--- src/rtl/dcache_mem_req_arbiter.sv ---
// Round-robin arbiter that funnels DCache miss-handler requests onto one memory port,
// holding each request until memory accepts it and throttling reads on outstanding count.
module dcache_mem_req_arbiter #(
    parameter  int NUM_REQ    = 4,
    parameter  int ADDR_W     = 32,
    parameter  int LINE_W     = 128,
    parameter  int SERIAL_W   = 4,
    parameter  int MAX_RD_OUT = 4,
    localparam int CNT_W      = $clog2(MAX_RD_OUT + 1),
    localparam int IDX_W      = (NUM_REQ > 1) ? $clog2(NUM_REQ) : 1
) (
    input  logic                         clk,
    input  logic                         rst,
    input  logic [NUM_REQ-1:0]           req,
    input  logic [NUM_REQ-1:0]           reqIsWrite,
    input  logic [NUM_REQ*ADDR_W-1:0]    reqAddr,
    input  logic [NUM_REQ*LINE_W-1:0]    reqData,
    input  logic                         dcFlushing,
    output logic [NUM_REQ-1:0]           grant,
    output logic [SERIAL_W-1:0]          grantSerial,
    output logic                         memValid,
    output logic                         memWE,
    output logic [ADDR_W-1:0]            memAddr,
    output logic [LINE_W-1:0]            memData,
    input  logic                         memReqAck,
    input  logic [SERIAL_W-1:0]          memSerial,
    input  logic [SERIAL_W-1:0]          memWSerial,
    input  logic                         rdRspValid,
    output logic [CNT_W-1:0]             rdOutstanding,
    output logic                         rdFull
);

    typedef enum logic {
        IDLE,
        HOLD
    } state_t;

    state_t              r_state;
    state_t              w_nextState;
    logic [IDX_W-1:0]    r_rrPtr;
    logic [IDX_W-1:0]    r_sel;
    logic                r_memWE;
    logic [ADDR_W-1:0]   r_memAddr;
    logic [LINE_W-1:0]   r_memData;
    logic [CNT_W-1:0]    r_rdCnt;

    logic [NUM_REQ-1:0]  w_eligible;
    logic [NUM_REQ-1:0]  w_eligWrite;
    logic [NUM_REQ-1:0]  w_cand;
    logic                w_found;
    logic [IDX_W-1:0]    w_pick;
    int                  w_scanIdx;
    logic                w_ackNow;
    logic                w_rdInc;
    logic [IDX_W-1:0]    w_nextPtr;

    assign rdFull        = (r_rdCnt == CNT_W'(MAX_RD_OUT));
    assign rdOutstanding = r_rdCnt;
    assign memValid      = (r_state == HOLD);
    assign memWE         = r_memWE;
    assign memAddr       = r_memAddr;
    assign memData       = r_memData;

    // During a flush only writes compete, unless no write is eligible at all.
    assign w_eligible  = req & (reqIsWrite | {NUM_REQ{~rdFull}});
    assign w_eligWrite = w_eligible & reqIsWrite;
    assign w_cand      = (dcFlushing && (|w_eligWrite)) ? w_eligWrite : w_eligible;

    // Scan from the highest offset down so the candidate nearest rrPtr is assigned last.
    always_comb begin
        w_found   = 1'b0;
        w_pick    = '0;
        w_scanIdx = 0;
        for (int k = NUM_REQ - 1; k >= 0; k--) begin
            w_scanIdx = int'(r_rrPtr) + k;
            if (w_scanIdx >= NUM_REQ) begin
                w_scanIdx = w_scanIdx - NUM_REQ;
            end
            if (w_cand[w_scanIdx]) begin
                w_found = 1'b1;
                w_pick  = IDX_W'(w_scanIdx);
            end
        end
    end

    // A reset arriving together with an ack swallows the ack.
    assign w_ackNow  = (r_state == HOLD) && memReqAck && !rst;
    assign w_rdInc   = w_ackNow && !r_memWE;
    assign w_nextPtr = (r_sel == IDX_W'(NUM_REQ - 1)) ? '0 : r_sel + 1'b1;

    always_comb begin
        w_nextState = r_state;
        grant       = '0;
        grantSerial = '0;
        case (r_state)
            IDLE: begin
                if (w_found) begin
                    w_nextState = HOLD;
                end
            end
            HOLD: begin
                if (w_ackNow) begin
                    grant[r_sel] = 1'b1;
                    grantSerial  = r_memWE ? memWSerial : memSerial;
                    w_nextState  = IDLE;
                end
            end
            default: w_nextState = IDLE;
        endcase
    end

    always_ff @(posedge clk) begin
        if (rst) begin
            r_state   <= IDLE;
            r_rrPtr   <= '0;
            r_sel     <= '0;
            r_memWE   <= 1'b0;
            r_memAddr <= '0;
            r_memData <= '0;
            r_rdCnt   <= '0;
        end else begin
            r_state <= w_nextState;
            if (r_state == IDLE && w_found) begin
                r_sel     <= w_pick;
                r_memWE   <= reqIsWrite[w_pick];
                r_memAddr <= reqAddr[w_pick*ADDR_W +: ADDR_W];
                r_memData <= reqData[w_pick*LINE_W +: LINE_W];
            end
            if (w_ackNow) begin
                r_rrPtr <= w_nextPtr;
            end
            if (w_rdInc && !rdRspValid) begin
                r_rdCnt <= r_rdCnt + 1'b1;
            end else if (!w_rdInc && rdRspValid && r_rdCnt != '0) begin
                r_rdCnt <= r_rdCnt - 1'b1;
            end
        end
    end

endmodule

--- config.mk ---
export PLATFORM = asap7
export DESIGN_NAME = dcache_mem_req_arbiter
export DESIGN_NICKNAME = d
export VERILOG_FILES = /design/src/rtl/dcache_mem_req_arbiter.sv
export SDC_FILE = /design/constraint.sdc
export NUM_CORES = 1
export LEC_CHECK = 0
export ABC_AREA = 1
export BUFFER_PORTS_ARGS = -buffer_cell BUFx2_ASAP7_75t_R
export CAP_MARGIN = 20
export CELL_PAD_IN_SITES_DETAIL_PLACEMENT = 1
export CELL_PAD_IN_SITES_GLOBAL_PLACEMENT = 1
export CORE_ASPECT_RATIO = 0.8
export CORE_MARGIN = 3
export CORE_UTILIZATION = 39
export CORNER = TC
export DETAILED_ROUTE_END_ITERATION = 6
export PLACE_DENSITY_LB_ADDON = 0.12
export SLEW_MARGIN = 20
export SYNTH_ARGS = -nofsm -noshare
export SYNTH_HDL_FRONTEND = slang
export SYNTH_SLANG_ARGS = --single-unit
--- constraint.sdc ---
# times in ps, capacitances in fF
create_clock -name clk -period 685 [get_ports clk]
set_clock_uncertainty 20 [all_clocks]
set_input_delay 68.5 -clock clk [delete_from_list [all_inputs] [get_ports clk]]
set_output_delay 68.5 -clock clk [all_outputs]
set_load 5 [all_outputs]
* After elaboration in Yosys (flattened, before gate mapping)
Cells that the tools add are included. Widths: inputs -> output; s select.
Word-level totals: bits in registers 169, input bits 661, output and inout port bits 174, logic and storage cells 93
Cells by class: add/subtract/negate cells 10, $lt $le $gt $ge 11, equal/unequal tests 2, shifts and indexed selects 2, multiplexer cells 40, bitwise operators 5, reduce and logical (&&, ||, !) cells 16
Operators by type and width (count):
- $shiftx 512x10->128 | 1
- $lt 32x4->1 const B | 4
- $mux 32 | 4
- $shiftx 128x8->32 | 1
- $mux 4 | 6
- $mux 1 | 16
- $sub 3x3->4 const B | 3
- $bmux 1 s2 | 5
- $mux 2 | 5
- $ge 3x3->1 const B | 3
- $logic_and 1x1->1 | 9
- $and 4x4->4 | 2
- $add 2x2->3 const B | 2
- $lt 2x3->1 const B | 2
- $mux 3 | 2
- $logic_not 1->1 | 4
- $or 4x4->4 | 1
- $reduce_or 4->1 | 1
- $sub 2x3->4 const B | 1
- $add 2x1->3 const B | 1
- $add 3x1->3 const B | 1
- $eq 3x3->1 const B | 1
- $ge 2x3->1 const B | 1
- $reduce_bool 3->1 | 1
- other kinds (8) | 9

* Depth between registers and ports, before layout
Gate-level depths: netlist of the first run.
depth after elaboration 17, depth in mapped cells 17

* Least setup slack after synthesis of the first run
No wires, ideal clock.
path type register -> register, from register r_rdCnt[0] (netlist: rdOutstanding[0]), to register r_memAddr[19] (netlist: memAddr[19]), library setup time 21.5 ps, arrival 398.0 ps, path slack 245.5 ps, stages on the path, launching flop included 17, cells stage by stage DFFHQNx1 -> NAND2x2 -> OAI21x1 -> INVx1 -> AOI21x1 -> NOR2x1 -> NOR2x1 -> NAND2x1 -> AND2x2 -> INVx1 -> NOR2x2 -> NOR2x2 -> BUFx3 -> BUFx3 -> NAND2x1 -> NAND3x1 -> AOI21x1
On the way: longest elaborated chain between the ends 16, elaborated cells on any way between the ends 30, classes of those cells eq/ne: 1; shift: 1; mux: 21; bitwise: 4; reduce/logical: 3
RTL lines:
- from (decl) | RTL line 45 | logic [CNT_W-1:0] r_rdCnt;
- from (signal assigned) | RTL line 133 | r_rdCnt <= r_rdCnt + 1'b1;
- from (signal assigned) | RTL line 135 | r_rdCnt <= r_rdCnt - 1'b1;
- $eq 3x3->1 (*) | RTL line 57 | assign rdFull = (r_rdCnt == CNT_W'(MAX_RD_OUT));
- $not 1->1 (*) | RTL line 65 | assign w_eligible = req & (reqIsWrite | {NUM_REQ{~rdFull}});
- $or 4x4->4 (*) | RTL line 65
- $and 4x4->4 (*) | RTL line 65
- $and 4x4->4 | RTL line 66 | assign w_eligWrite = w_eligible & reqIsWrite;
- $reduce_or 4->1 | RTL line 67 | assign w_cand = (dcFlushing && (|w_eligWrite)) ? w_eligWrite : w_eligible;
- $logic_and 1x1->1 | RTL line 67
- $mux 4 (*) | RTL line 67
- $bmux 1 s2 | RTL line 79 | if (w_cand[w_scanIdx]) begin
- $mux 1 (not written as such) (2 in a row) | RTL line 79
- $mux 2 / $mux 1 (equally long branches) (4 in a row) | RTL line 79
- $shiftx 128x8->32 / $logic_and 1x1->1 (equally long branches) | RTL line 126, 123
- to (signal assigned) | RTL line 126 | r_memAddr <= reqAddr[w_pick*ADDR_W +: ADDR_W];
- to (decl) | RTL line 43 | logic [ADDR_W-1:0] r_memAddr;
Every way passes the cells marked *; elsewhere a longest branch is shown, timed or not. The select of a mux whose other input is x is not followed. A chain may end at the register's enable or synchronous reset.

* Final worst setup path of the first run
from register r_rrPtr[0], to register r_memData[7] (netlist: memData[7])
On the way: longest elaborated chain between the ends 11, elaborated cells on any way between the ends 37, classes of those cells add/sub: 7; order compare: 4; shift: 1; mux: 24; reduce/logical: 1
RTL lines:
- from (decl) | RTL line 40 | logic [IDX_W-1:0] r_rrPtr;
- from (signal assigned) | RTL line 130 | r_rrPtr <= w_nextPtr;
- $add 2x2->3 | RTL line 75 | w_scanIdx = int'(r_rrPtr) + k;
- $sub 3x3->4 / $ge 3x3->1 (equally long branches) | RTL line 77, 76
- $mux 32 | RTL line 76 | if (w_scanIdx >= NUM_REQ) begin
- $bmux 1 s2 | RTL line 79
- $mux 1 (not written as such) (2 in a row) | RTL line 79
- $mux 2 / $mux 1 (equally long branches) (4 in a row) | RTL line 79
- $shiftx 512x10->128 / $logic_and 1x1->1 (equally long branches) | RTL line 127, 123
- to (signal assigned) | RTL line 127 | r_memData <= reqData[w_pick*LINE_W +: LINE_W];
- to (decl) | RTL line 44 | logic [LINE_W-1:0] r_memData;
Parallel ways exist; a longest one is shown, timed or not. The select of a mux whose other input is x is not followed.

==> metrics, run 1 <==
Layout fillers 4835; Hold Fails Final Rpt 0; largest net degree at the start of global routing 122; Multi-input gate area 152 sq um; via count 23500; die area 940 sq um; final net count 3839; WL final 11000 um; DPL Wire Length 8680 um; share of cells above drive strength 1 39.5%; final critical-path required period 611 ps; Startpoint Class flip-flop; clock buffer depth 2; htree depth 4; Worst Path Arrival 666 ps; Fmax 1640 MHz; commonest cells after routing, fill and taps aside BUFx2 (1036), INVx1 (500), AOI21x1 (418); post-CTS setup buffers 0; Critical Path Sink Type flip-flop; routed wl M4 1780 um; dominant synthesized flop cell DFFHQNx1; min-delay worst type in -> reg; Antenna Violating Nets Remaining 0; root buf cell BUFx8; Layout area overhead 35.3%; vias in the first global route 23200; I/O pin total 835; M3 Wirelength 4320 um; synthesized cell area 237 sq um; Yosys cell types 25; sequential cell area 49.3 sq um; Final Setup Violations 0; DRT M2 WL 3090 um; Leak Pwr 268 nW; global-route wire length before repair 15200 um; DRT iter0 DRCs 245; Req. time, crit path 740 ps; Peak VDD IR 3.06 mV; CTS tree built; Pre-antenna DRT Iters 4; Crit path top cell by count AOI21x1; Slew Viols, Final 0; max-cap violations 0; ANT cells 0; Post-CTS Resized 0; PwrDens 6000 mW/mm^2; Die Wd 33.5 um; RSZ-0062 raised after global routing false; worst setup path class reg -> reg; status finished, final reports clean; Worst path slowest cell INVx1; CORE AREA 594 sq um; crit path max fanout 41; Avg Inst Size Synth 0.105 sq um; Starting Density 39.9%; final cell count without fillers 3392; ys async rst share 0%; Die Y 28.0 um; CTS buffer count 17; worst skew pair latency 85 ps; worst path cell trace BUFx3 -> INVx1 -> NOR2x1 -> OAI21x1 -> NAND2x1 -> NAND2x1 -> AOI21x1 -> BUFx6f -> BUFx24 -> BUFx24 -> OAI21x1 -> AOI21x1 -> BUFx2 -> NOR2x1 -> BUFx2 -> AOI21x1; GRT Total Usage 13.6%; net count after synthesis 2923; GRT overflow 0; final RePlAce weighted congestion 0.585; Slew @ Worst Pin 260 ps; Rel. slew slack 18.6%; Core Rows 80; drt wl/cell 3.24 um; vias per cell 6.92; commonest non-fill, non-tap cell in the layout BUFx2; setup TNS 0 ps; clock-pin slew on the worst setup and hold paths 14 ps; PortBufs 834; register area share after synthesis 20.8%; Slowest Stage Delay on Critical Path 75 ps; Placed Instances 3153; Synth Register Bits 169; Syn Inst Count 2262; final worst path period share 89.2%; DRC Markers 0; CTS sink count 169; YS warnings 1
[area by class of cell]
type                            instances  share of cell area, %
Clock buffer                           31                   2.50
Clock inverter                          1                 0.0228
Inverter                              503                   6.88
Multi-Input combinational cell       1414                   47.3
Sequential cell                       169                   15.4
Tap cell                              201                   1.83
Timing Repair Buffer                 1073                   26.0
[kinds of logic after synthesis]
family / synth area share [%]
compound gates: 39.9
buf+inv: 15.2
flops: 20.8
xor+xnor: 0.203
simple gates: 23.9
[power breakdown]
| part | leakage, nW | total [mW] | switching [mW] | internal [mW] |
|---|---|---|---|---|
| Clock | 12.4 | 0.379 | 0.134 | 0.245 |
| Combinational | 218 | 1.12 | 0.693 | 0.422 |
| Sequential | 38.2 | 0.427 | 0.0345 | 0.392 |
[stage by stage]
step	worst slack, ps	total power, mW	instance area [sq um]	util [%]	hold WS (ps)
floorplan	246	1.26	237	-	43.4
global placement	151	1.47	294	49.5	45.9
detailed placement	137	1.48	294	49.5	46.3
CTS	110	1.90	316	53.2	0.0180
global route	66.2	1.99	320	53.9	0.0201
finish	73.7	1.92	320	53.9	3.60
[cell usage after synthesis, drive strengths merged (3+ instances only)]
| library cell | count | area share (%) |
|---|---|---|
| OAI21 | 271 | 13 |
| AND3 | 6 | 0.22 |
| INV | 503 | 9.3 |
| OA211 | 3 | 0.15 |
| NAND3 | 78 | 5.3 |
| NAND2 | 179 | 6.6 |
| NOR2 | 185 | 6.9 |
| AOI21 | 418 | 21 |
| OA21 | 88 | 3.8 |
| OR3 | 78 | 2.9 |
| DFFHQN | 169 | 21 |
| BUF | 176 | 5.9 |
| AND2 | 54 | 2.0 |
| AO21 | 47 | 1.7 |
[routing by layer]
layer / vias up / part of all wire, % / track usage [%]
M7: - / 0 / 0
M6: 0 / 0 / 0
M5: 2 / 16 / 13.0
M4: 649 / 16 / 10.1
M3: 1613 / 39 / 22.9
M2: 12300 / 28 / 22.4
M1: 8951 / - / -
[timing repair]
| action | CTS | global route |
|---|---|---|
| endpoints found under the setup margin | 0 | 0 |
| hold endpoints to repair | 92 | 1 |
| hold buffers | 196 | 1 |
[path summary, 6_finish.rpt]
check                                         startpoint                        end  slack, ps  cells past startpoint
worst min register to register  memData[75]$_SDFFE_PP0P_   memData[75]$_SDFFE_PP0P_         46                      2
worst max-delay path             r_rrPtr[0]$_SDFFE_PP0P_    memData[7]$_SDFFE_PP0P_         74                     16
worst max register to register   r_rrPtr[0]$_SDFFE_PP0P_    memData[7]$_SDFFE_PP0P_         74                     16
worst min-delay path                        reqData[108]  memData[108]$_SDFFE_PP0P_          4                      5
[registers in the layout, summed over array words and instances (netlist names)]
signal	count
memAddr	32
rdOutstanding	3
r_sel	2
memWE	1
memData	128
memValid	1
r_rrPtr	2
[critical path, delay by kind of cell, from the launching register on]
kind,cells,cell delay (ps)
and+or+nand+nor,4,87
buffers and inverters,7,277
DFF,1,48
AOI/OAI and AO/OA,5,101
(Power assumes the default switching activity.)
==> run 2: changes to the inputs <==
CELL_PAD_IN_SITES_DETAIL_PLACEMENT = 0   (was 1)
CELL_PAD_IN_SITES_GLOBAL_PLACEMENT = 2   (was 1)
CORE_UTILIZATION = 30   (was 39)
==> run 2 against run 1 <==
Clock power shrank 5%. Combinational power grew 4%. Worst hold slack gained 1.2 ps. Total power grew 1.6%. Final cell count grew 5.6%. Critical path depth grew 1. Critical endpoint is now memData[94]$_SDFFE_PP0P_. Largest cell class unchanged.
==> metrics, run 2 (synthesis results as in run 1) <==
vias in the first global route 22900; GRT Total Usage 11.0%; hold path cells 5; Post-CTS Resized 0; Pre-antenna DRT Iters 4; Die Y 31.1 um; I/O pin total 835; Int Pwr 1.08 mW; Startpoint Class flip-flop; Leak Pwr 281 nW; clock-pin slew on the worst setup and hold paths 14 ps; Core Rows 92; vias per cell 6.61; final RePlAce weighted congestion 0.598; Slew Viols, Final 0; Pwr Total 1.95 mW; worst setup path class reg -> reg; htree depth 4; Fmax 1490 MHz; commonest cells after routing, fill and taps aside BUFx2 (1191), INVx1 (500), AOI21x1 (418); Critical Path Sink Type flip-flop; Antenna Violating Nets Remaining 0; combinational share of power 59.7%; crit path max fanout 57; Starting Density 30.4%; final critical-path required period 671 ps; Req. time, crit path 736 ps; Die Wd 37.4 um; worst skew pair latency 85 ps; final net count 4001; ANT cells 0; clock buffer depth 2; Layout area overhead 40.4%; PwrDens 5870 mW/mm^2; share of cells above drive strength 1 42.4%; routed wl M4 1660 um; hold slack final 4.84 ps; setup TNS 0 ps; via count 23700; sequential share of power 21.9%; Clk pwr share 18.5%; Worst Path Arrival 723 ps; CTS buffer count 17; PortBufs 834; max-cap violations 0; RSZ-0062 raised after global routing false; final worst path period share 98.0%; global-route wire length before repair 15200 um; CTS tree built; die area 0.00116 sq mm; worst reg-to-reg path cell count 17; CORE AREA 779 sq um; Rel. slew slack 19.2%; Peak VDD IR 2.58 mV; Hold Fails Final Rpt 0; GRT overflow 0; DRT iter0 DRCs 214; min-delay worst type in -> reg; largest net degree at the start of global routing 151; status finished, final reports clean; drt wl/cell 3.08 um; CTS sink count 169; DRT M2 WL 3580 um; WL final 11000 um; max FFs per register 128; root buf cell BUFx8; commonest non-fill, non-tap cell in the layout BUFx2; Final Setup Violations 0; sw frac 44.8%; M3 Wirelength 3980 um; switching power total 0.875 mW; Slew @ Worst Pin 259 ps; DPL Wire Length 8780 um; DRC Markers 0
## run 2: changes by cell type in the layout (fill, tap and decap cells not counted)
cell     before   now
BUFx10        8     7
BUFx6f       14    12
BUFx3        14    21
BUFx4f        1     2
BUFx2      1036  1191
INVx3         1     3
BUFx16f      18    17
## run 2: power by group through the flow
stage	sequential, mW	combinational [mW]	clock [mW]
finish	0.427	1.16	0.361
global placement	0.435	1.05	0
floorplan	0.431	0.832	0
CTS	0.427	1.15	0.367
detailed placement	0.436	1.06	0
global route	0.430	1.22	0.377
## run 2: layout make-up
type	count	area, sq um
Clock buffer	28	7.32
Clock inverter	3	0.219
Fill cell	4681	447
Inverter	503	22.0
Multi-Input combinational cell	1414	152
Sequential cell	169	49.3
Tap cell	231	6.74
Timing Repair Buffer	1235	95.3
## run 2: worst max-delay path, cell delays in order (launching register included)
cell and delay [ps]:
DFFHQNx1 48, BUFx3 36, INVx1 75, NOR2x1 43, NOR2x1 27, NAND2x1 17
AND2x2 26, INVx1 15, NOR2x2 19, BUFx10 27, BUFx24 26, BUFx24 72
OAI21x1 38, AOI21x1 14, BUFx2 24, NOR2x1 9, BUFx2 19, AOI21x1 8
## run 2: worst paths after layout
check | startpoint | end | slack, ps
max | r_rrPtr[0]$_SDFFE_PP0P_ | memData[94]$_SDFFE_PP0P_ | 14
min | reqData[58] | memData[58]$_SDFFE_PP0P_ | 5
max reg2reg | r_rrPtr[0]$_SDFFE_PP0P_ | memData[94]$_SDFFE_PP0P_ | 14
min reg2reg | memData[75]$_SDFFE_PP0P_ | memData[75]$_SDFFE_PP0P_ | 46
## run 2: through the flow
stage	setup slack [ps]	instances	utilization [%]	instance area, sq um
6_report	13.5	3583	42.7	332
5_1_grt	3.10	3583	42.7	332
4_1_cts	85.4	3573	42.2	329
3_5_place_dp	116	3189	37.9	295
3_3_place_gp	117	3189	37.9	295
2_1_floorplan	246	2262	-	237
## run 2: metal layers
| layer | global-route usage, % | up-vias | share of wire (%) |
|---|---|---|---|
| M4 | 7.90 | 625 | 15 |
| M1 | - | 9274 | - |
| M6 | 0 | 0 | 0.063 |
| M2 | 20.3 | 12300 | 32 |
| M5 | 10.6 | 10 | 16 |
| M3 | 16.9 | 1511 | 36 |
| M7 | 0 | - | 0 |
## run 2: timing repair
item / in CTS / in global routing
hold endpoints to repair: 150 / 1
setup buffers: 0 / 0
hold buffers: 353 / 1
==> run 3: changes to the inputs <==
--- a/config.mk
+++ b/config.mk
@@ -6,5 +6,4 @@
 export NUM_CORES = 1
 export LEC_CHECK = 0
-export ABC_AREA = 1
 export BUFFER_PORTS_ARGS = -buffer_cell BUFx2_ASAP7_75t_R
 export CAP_MARGIN = 20
@@ -16,5 +15,5 @@
 export CORNER = TC
 export DETAILED_ROUTE_END_ITERATION = 6
-export PLACE_DENSITY_LB_ADDON = 0.12
+export PLACE_DENSITY = 0.95
 export SLEW_MARGIN = 20
 export SYNTH_ARGS = -nofsm -noshare
==> constraint.sdc (replaced) <==
# times in ps, capacitances in fF
create_clock -name clk -period 685 [get_ports clk]
set_clock_uncertainty 20 [all_clocks]
set_input_delay 0 -clock clk [delete_from_list [all_inputs] [get_ports clk]]
set_output_delay 0 -clock clk [all_outputs]
set_load 5 [all_outputs]
==> run 3 against run 2 <==
The flow now finishes with violations (negative hold slack). Synthesized cell count decreased by 28%. Register-to-register slack improved by 19 ps. Via count increased by 14%. Final cell count increased by 1.2%. Highest routed layer unchanged. Clock power increased by 2%. Sequential share of layout area decreased by 0.62 points.
==> metrics, run 3 <==
Synth Register Bits 169; I/O pin total 835; Starting Density 30.7%; Die Wd 34.9 um; Yosys cell types 33; status finished with violations; Final Setup Violations 0; top routing layer in use M6; Post-CTS Resized 0; Hold Fails Final Rpt 69; Synth top area share 24.5%; drt wl/cell 3.09 um; synthesized cell area 201 sq um; M3 Wirelength 4590 um; commonest cells after routing, fill and taps aside BUFx2 (1942), AND4x1 (241), INVx1 (176); sequential cell area 49.3 sq um; Slew Viols, Final 0; GRT overflow 0; Fmax 1530 MHz; DRT iter0 DRCs 935; die area 0.00102 sq mm; commonest non-fill, non-tap cell in the layout BUFx2; vias per cell 7.42; Layout area overhead 72.7%; final RePlAce weighted congestion 0.598; final worst path period share 95.3%; net count after synthesis 2288; DPL Wire Length 7790 um; routed wl M4 2080 um; crit path max fanout 104; Pre-antenna DRT Iters 5; Post-synth top cells AND4x1 (241), BUFx2 (204), INVx1 (177); synth top area cells DFFHQNx1 (25%), AND4x1 (12%), AO221x1 (12%); DRC Markers 0; vias in the first global route 21800; worst skew pair latency 87 ps; Avg Inst Size Synth 0.123 sq um; ANT cells 0; dominant synthesized flop cell DFFHQNx1; Slew @ Worst Pin 273 ps; Multi-input gate area 127 sq um; post-CTS setup buffers 0; global-route wire length before repair 14300 um; worst setup path class reg -> reg; RSZ-0062 raised after global routing false; Layout fillers 3039; CTS sink count 169; register area share after synthesis 24.5%; YS warnings 1; final net count 4063; GRT Total Usage 11.6%; most common cell in the synthesized netlist AND4x1; Startpoint Class flip-flop; hold slack final -38.0 ps; final cell count without fillers 3626; Req. time, crit path 742 ps; clock-pin slew on the worst setup and hold paths 15 ps; ys async rst share 0%; largest net degree at the start of global routing 196; Leak Pwr 312 nW; cts hold-fix bufs 503; Worst Path Arrival 710 ps; CORE AREA 655 sq um; Placed Instances 2476; Critical Path Sink Type flip-flop; WL final 11200 um; DRT M2 WL 2970 um; Rel. slew slack 14.7%; min-delay worst type in -> reg; final critical-path required period 653 ps; PortBufs 834; Core Rows 84; setup TNS 0 ps; via count 26900; Yosys top cell by area DFFHQNx1; max-cap violations 0; CTS tree built; failing checks negative hold slack; Antenna Violating Nets Remaining 0; root buf cell BUFx8; Peak VDD IR 2.12 mV; clock buffer depth 2; htree depth 4; share of cells above drive strength 1 68.4%; Syn Inst Count 1627; max FFs per register 128; Die Y 29.1 um; PwrDens 4380 mW/mm^2; CTS buffer count 17
-- run 3: changes by cell type after synthesis, sizes merged, moves of 79 or more --
| cell | delta |
|---|---|
| AOI21 | -416 |
| INV | -326 |
| OAI21 | -269 |
| AND4 | +241 |
| NOR2 | -182 |
| NAND2 | -172 |
| AO221 | +160 |
| AND3 | +126 |
| AO21 | +123 |
| OA31 | +82 |
| OA21 | +79 |
-- run 3: cells by family (layout without fill, tap and decap cells) --
group / after synthesis / in the layout / synth area share, %
buf+inv: 400 / 2188 / 12.3
simple gates: 413 / 413 / 19.9
compound gates: 643 / 643 / 43.2
xor+xnor: 2 / 2 / 0.160
flops: 169 / 169 / 24.5
-- run 3: layout make-up --
cell class / count / share of cell area [%]
Multi-Input combinational cell: 1058 / 36.6
Clock buffer: 20 / 1.84
Tap cell: 211 / 1.77
Sequential cell: 169 / 14.2
Clock inverter: 12 / 0.694
Inverter: 177 / 2.24
Timing Repair Buffer: 1979 / 42.6
-- run 3: power by group --
| group | internal (mW) | switching [mW] | total (mW) | leakage [nW] |
|---|---|---|---|---|
| logic | 0.406 | 0.371 | 0.777 | 262 |
| clock network | 0.213 | 0.156 | 0.368 | 11.9 |
| registers | 0.362 | 0.0139 | 0.376 | 38.2 |
| total | 0.980 | 0.540 | 1.52 | 312 |
-- run 3: path summary, 6_finish.rpt --
check | start | to | slack [ps] | depth (start not counted)
max | rdOutstanding[0]$_SDFFE_PP0P_ | memAddr[28]$_SDFFE_PP0P_ | 32 | 15
min reg2reg | r_sel[0]$_SDFFE_PP0P_ | r_rrPtr[0]$_SDFFE_PP0P_ | 60 | 1
max reg2reg | rdOutstanding[0]$_SDFFE_PP0P_ | memAddr[28]$_SDFFE_PP0P_ | 32 | 15
min | reqData[377] | memData[121]$_SDFFE_PP0P_ | -38 | 4
-- run 3: layer usage --
metal  up-vias  global-route usage (%)
M1        9821                       -
M2       13500                    20.3
M3        2850                    19.0
M4         751                    8.69
M5          12                    10.6
M6           0                       0
M7           -                       0
-- run 3: critical path, cell delays in order, from the launching register on --
cell      delay [ps]
DFFHQNx1          84
NAND2x2           38
OA31x2            42
NAND2x1           11
OR3x1             43
BUFx10            31
BUFx24            27
BUFx24            60
AND4x1            43
BUFx2             19
OA21x2            23
BUFx2             19
AO221x1           29
BUFx2             20
BUFx2             19
BUFx2             18
-- run 3: stage by stage --
stage | setup WS, ps | power [mW] | utilization (%) | area [sq um]
after global routing | 53.4 | 1.56 | 52.9 | 347
after floorplan | 293 | 0.798 | - | 201
after detailed placement | 162 | 0.948 | 38.8 | 254
after CTS | 133 | 1.40 | 45.7 | 300
after global placement | 172 | 0.945 | 38.8 | 254
final | 32.2 | 1.52 | 52.9 | 347
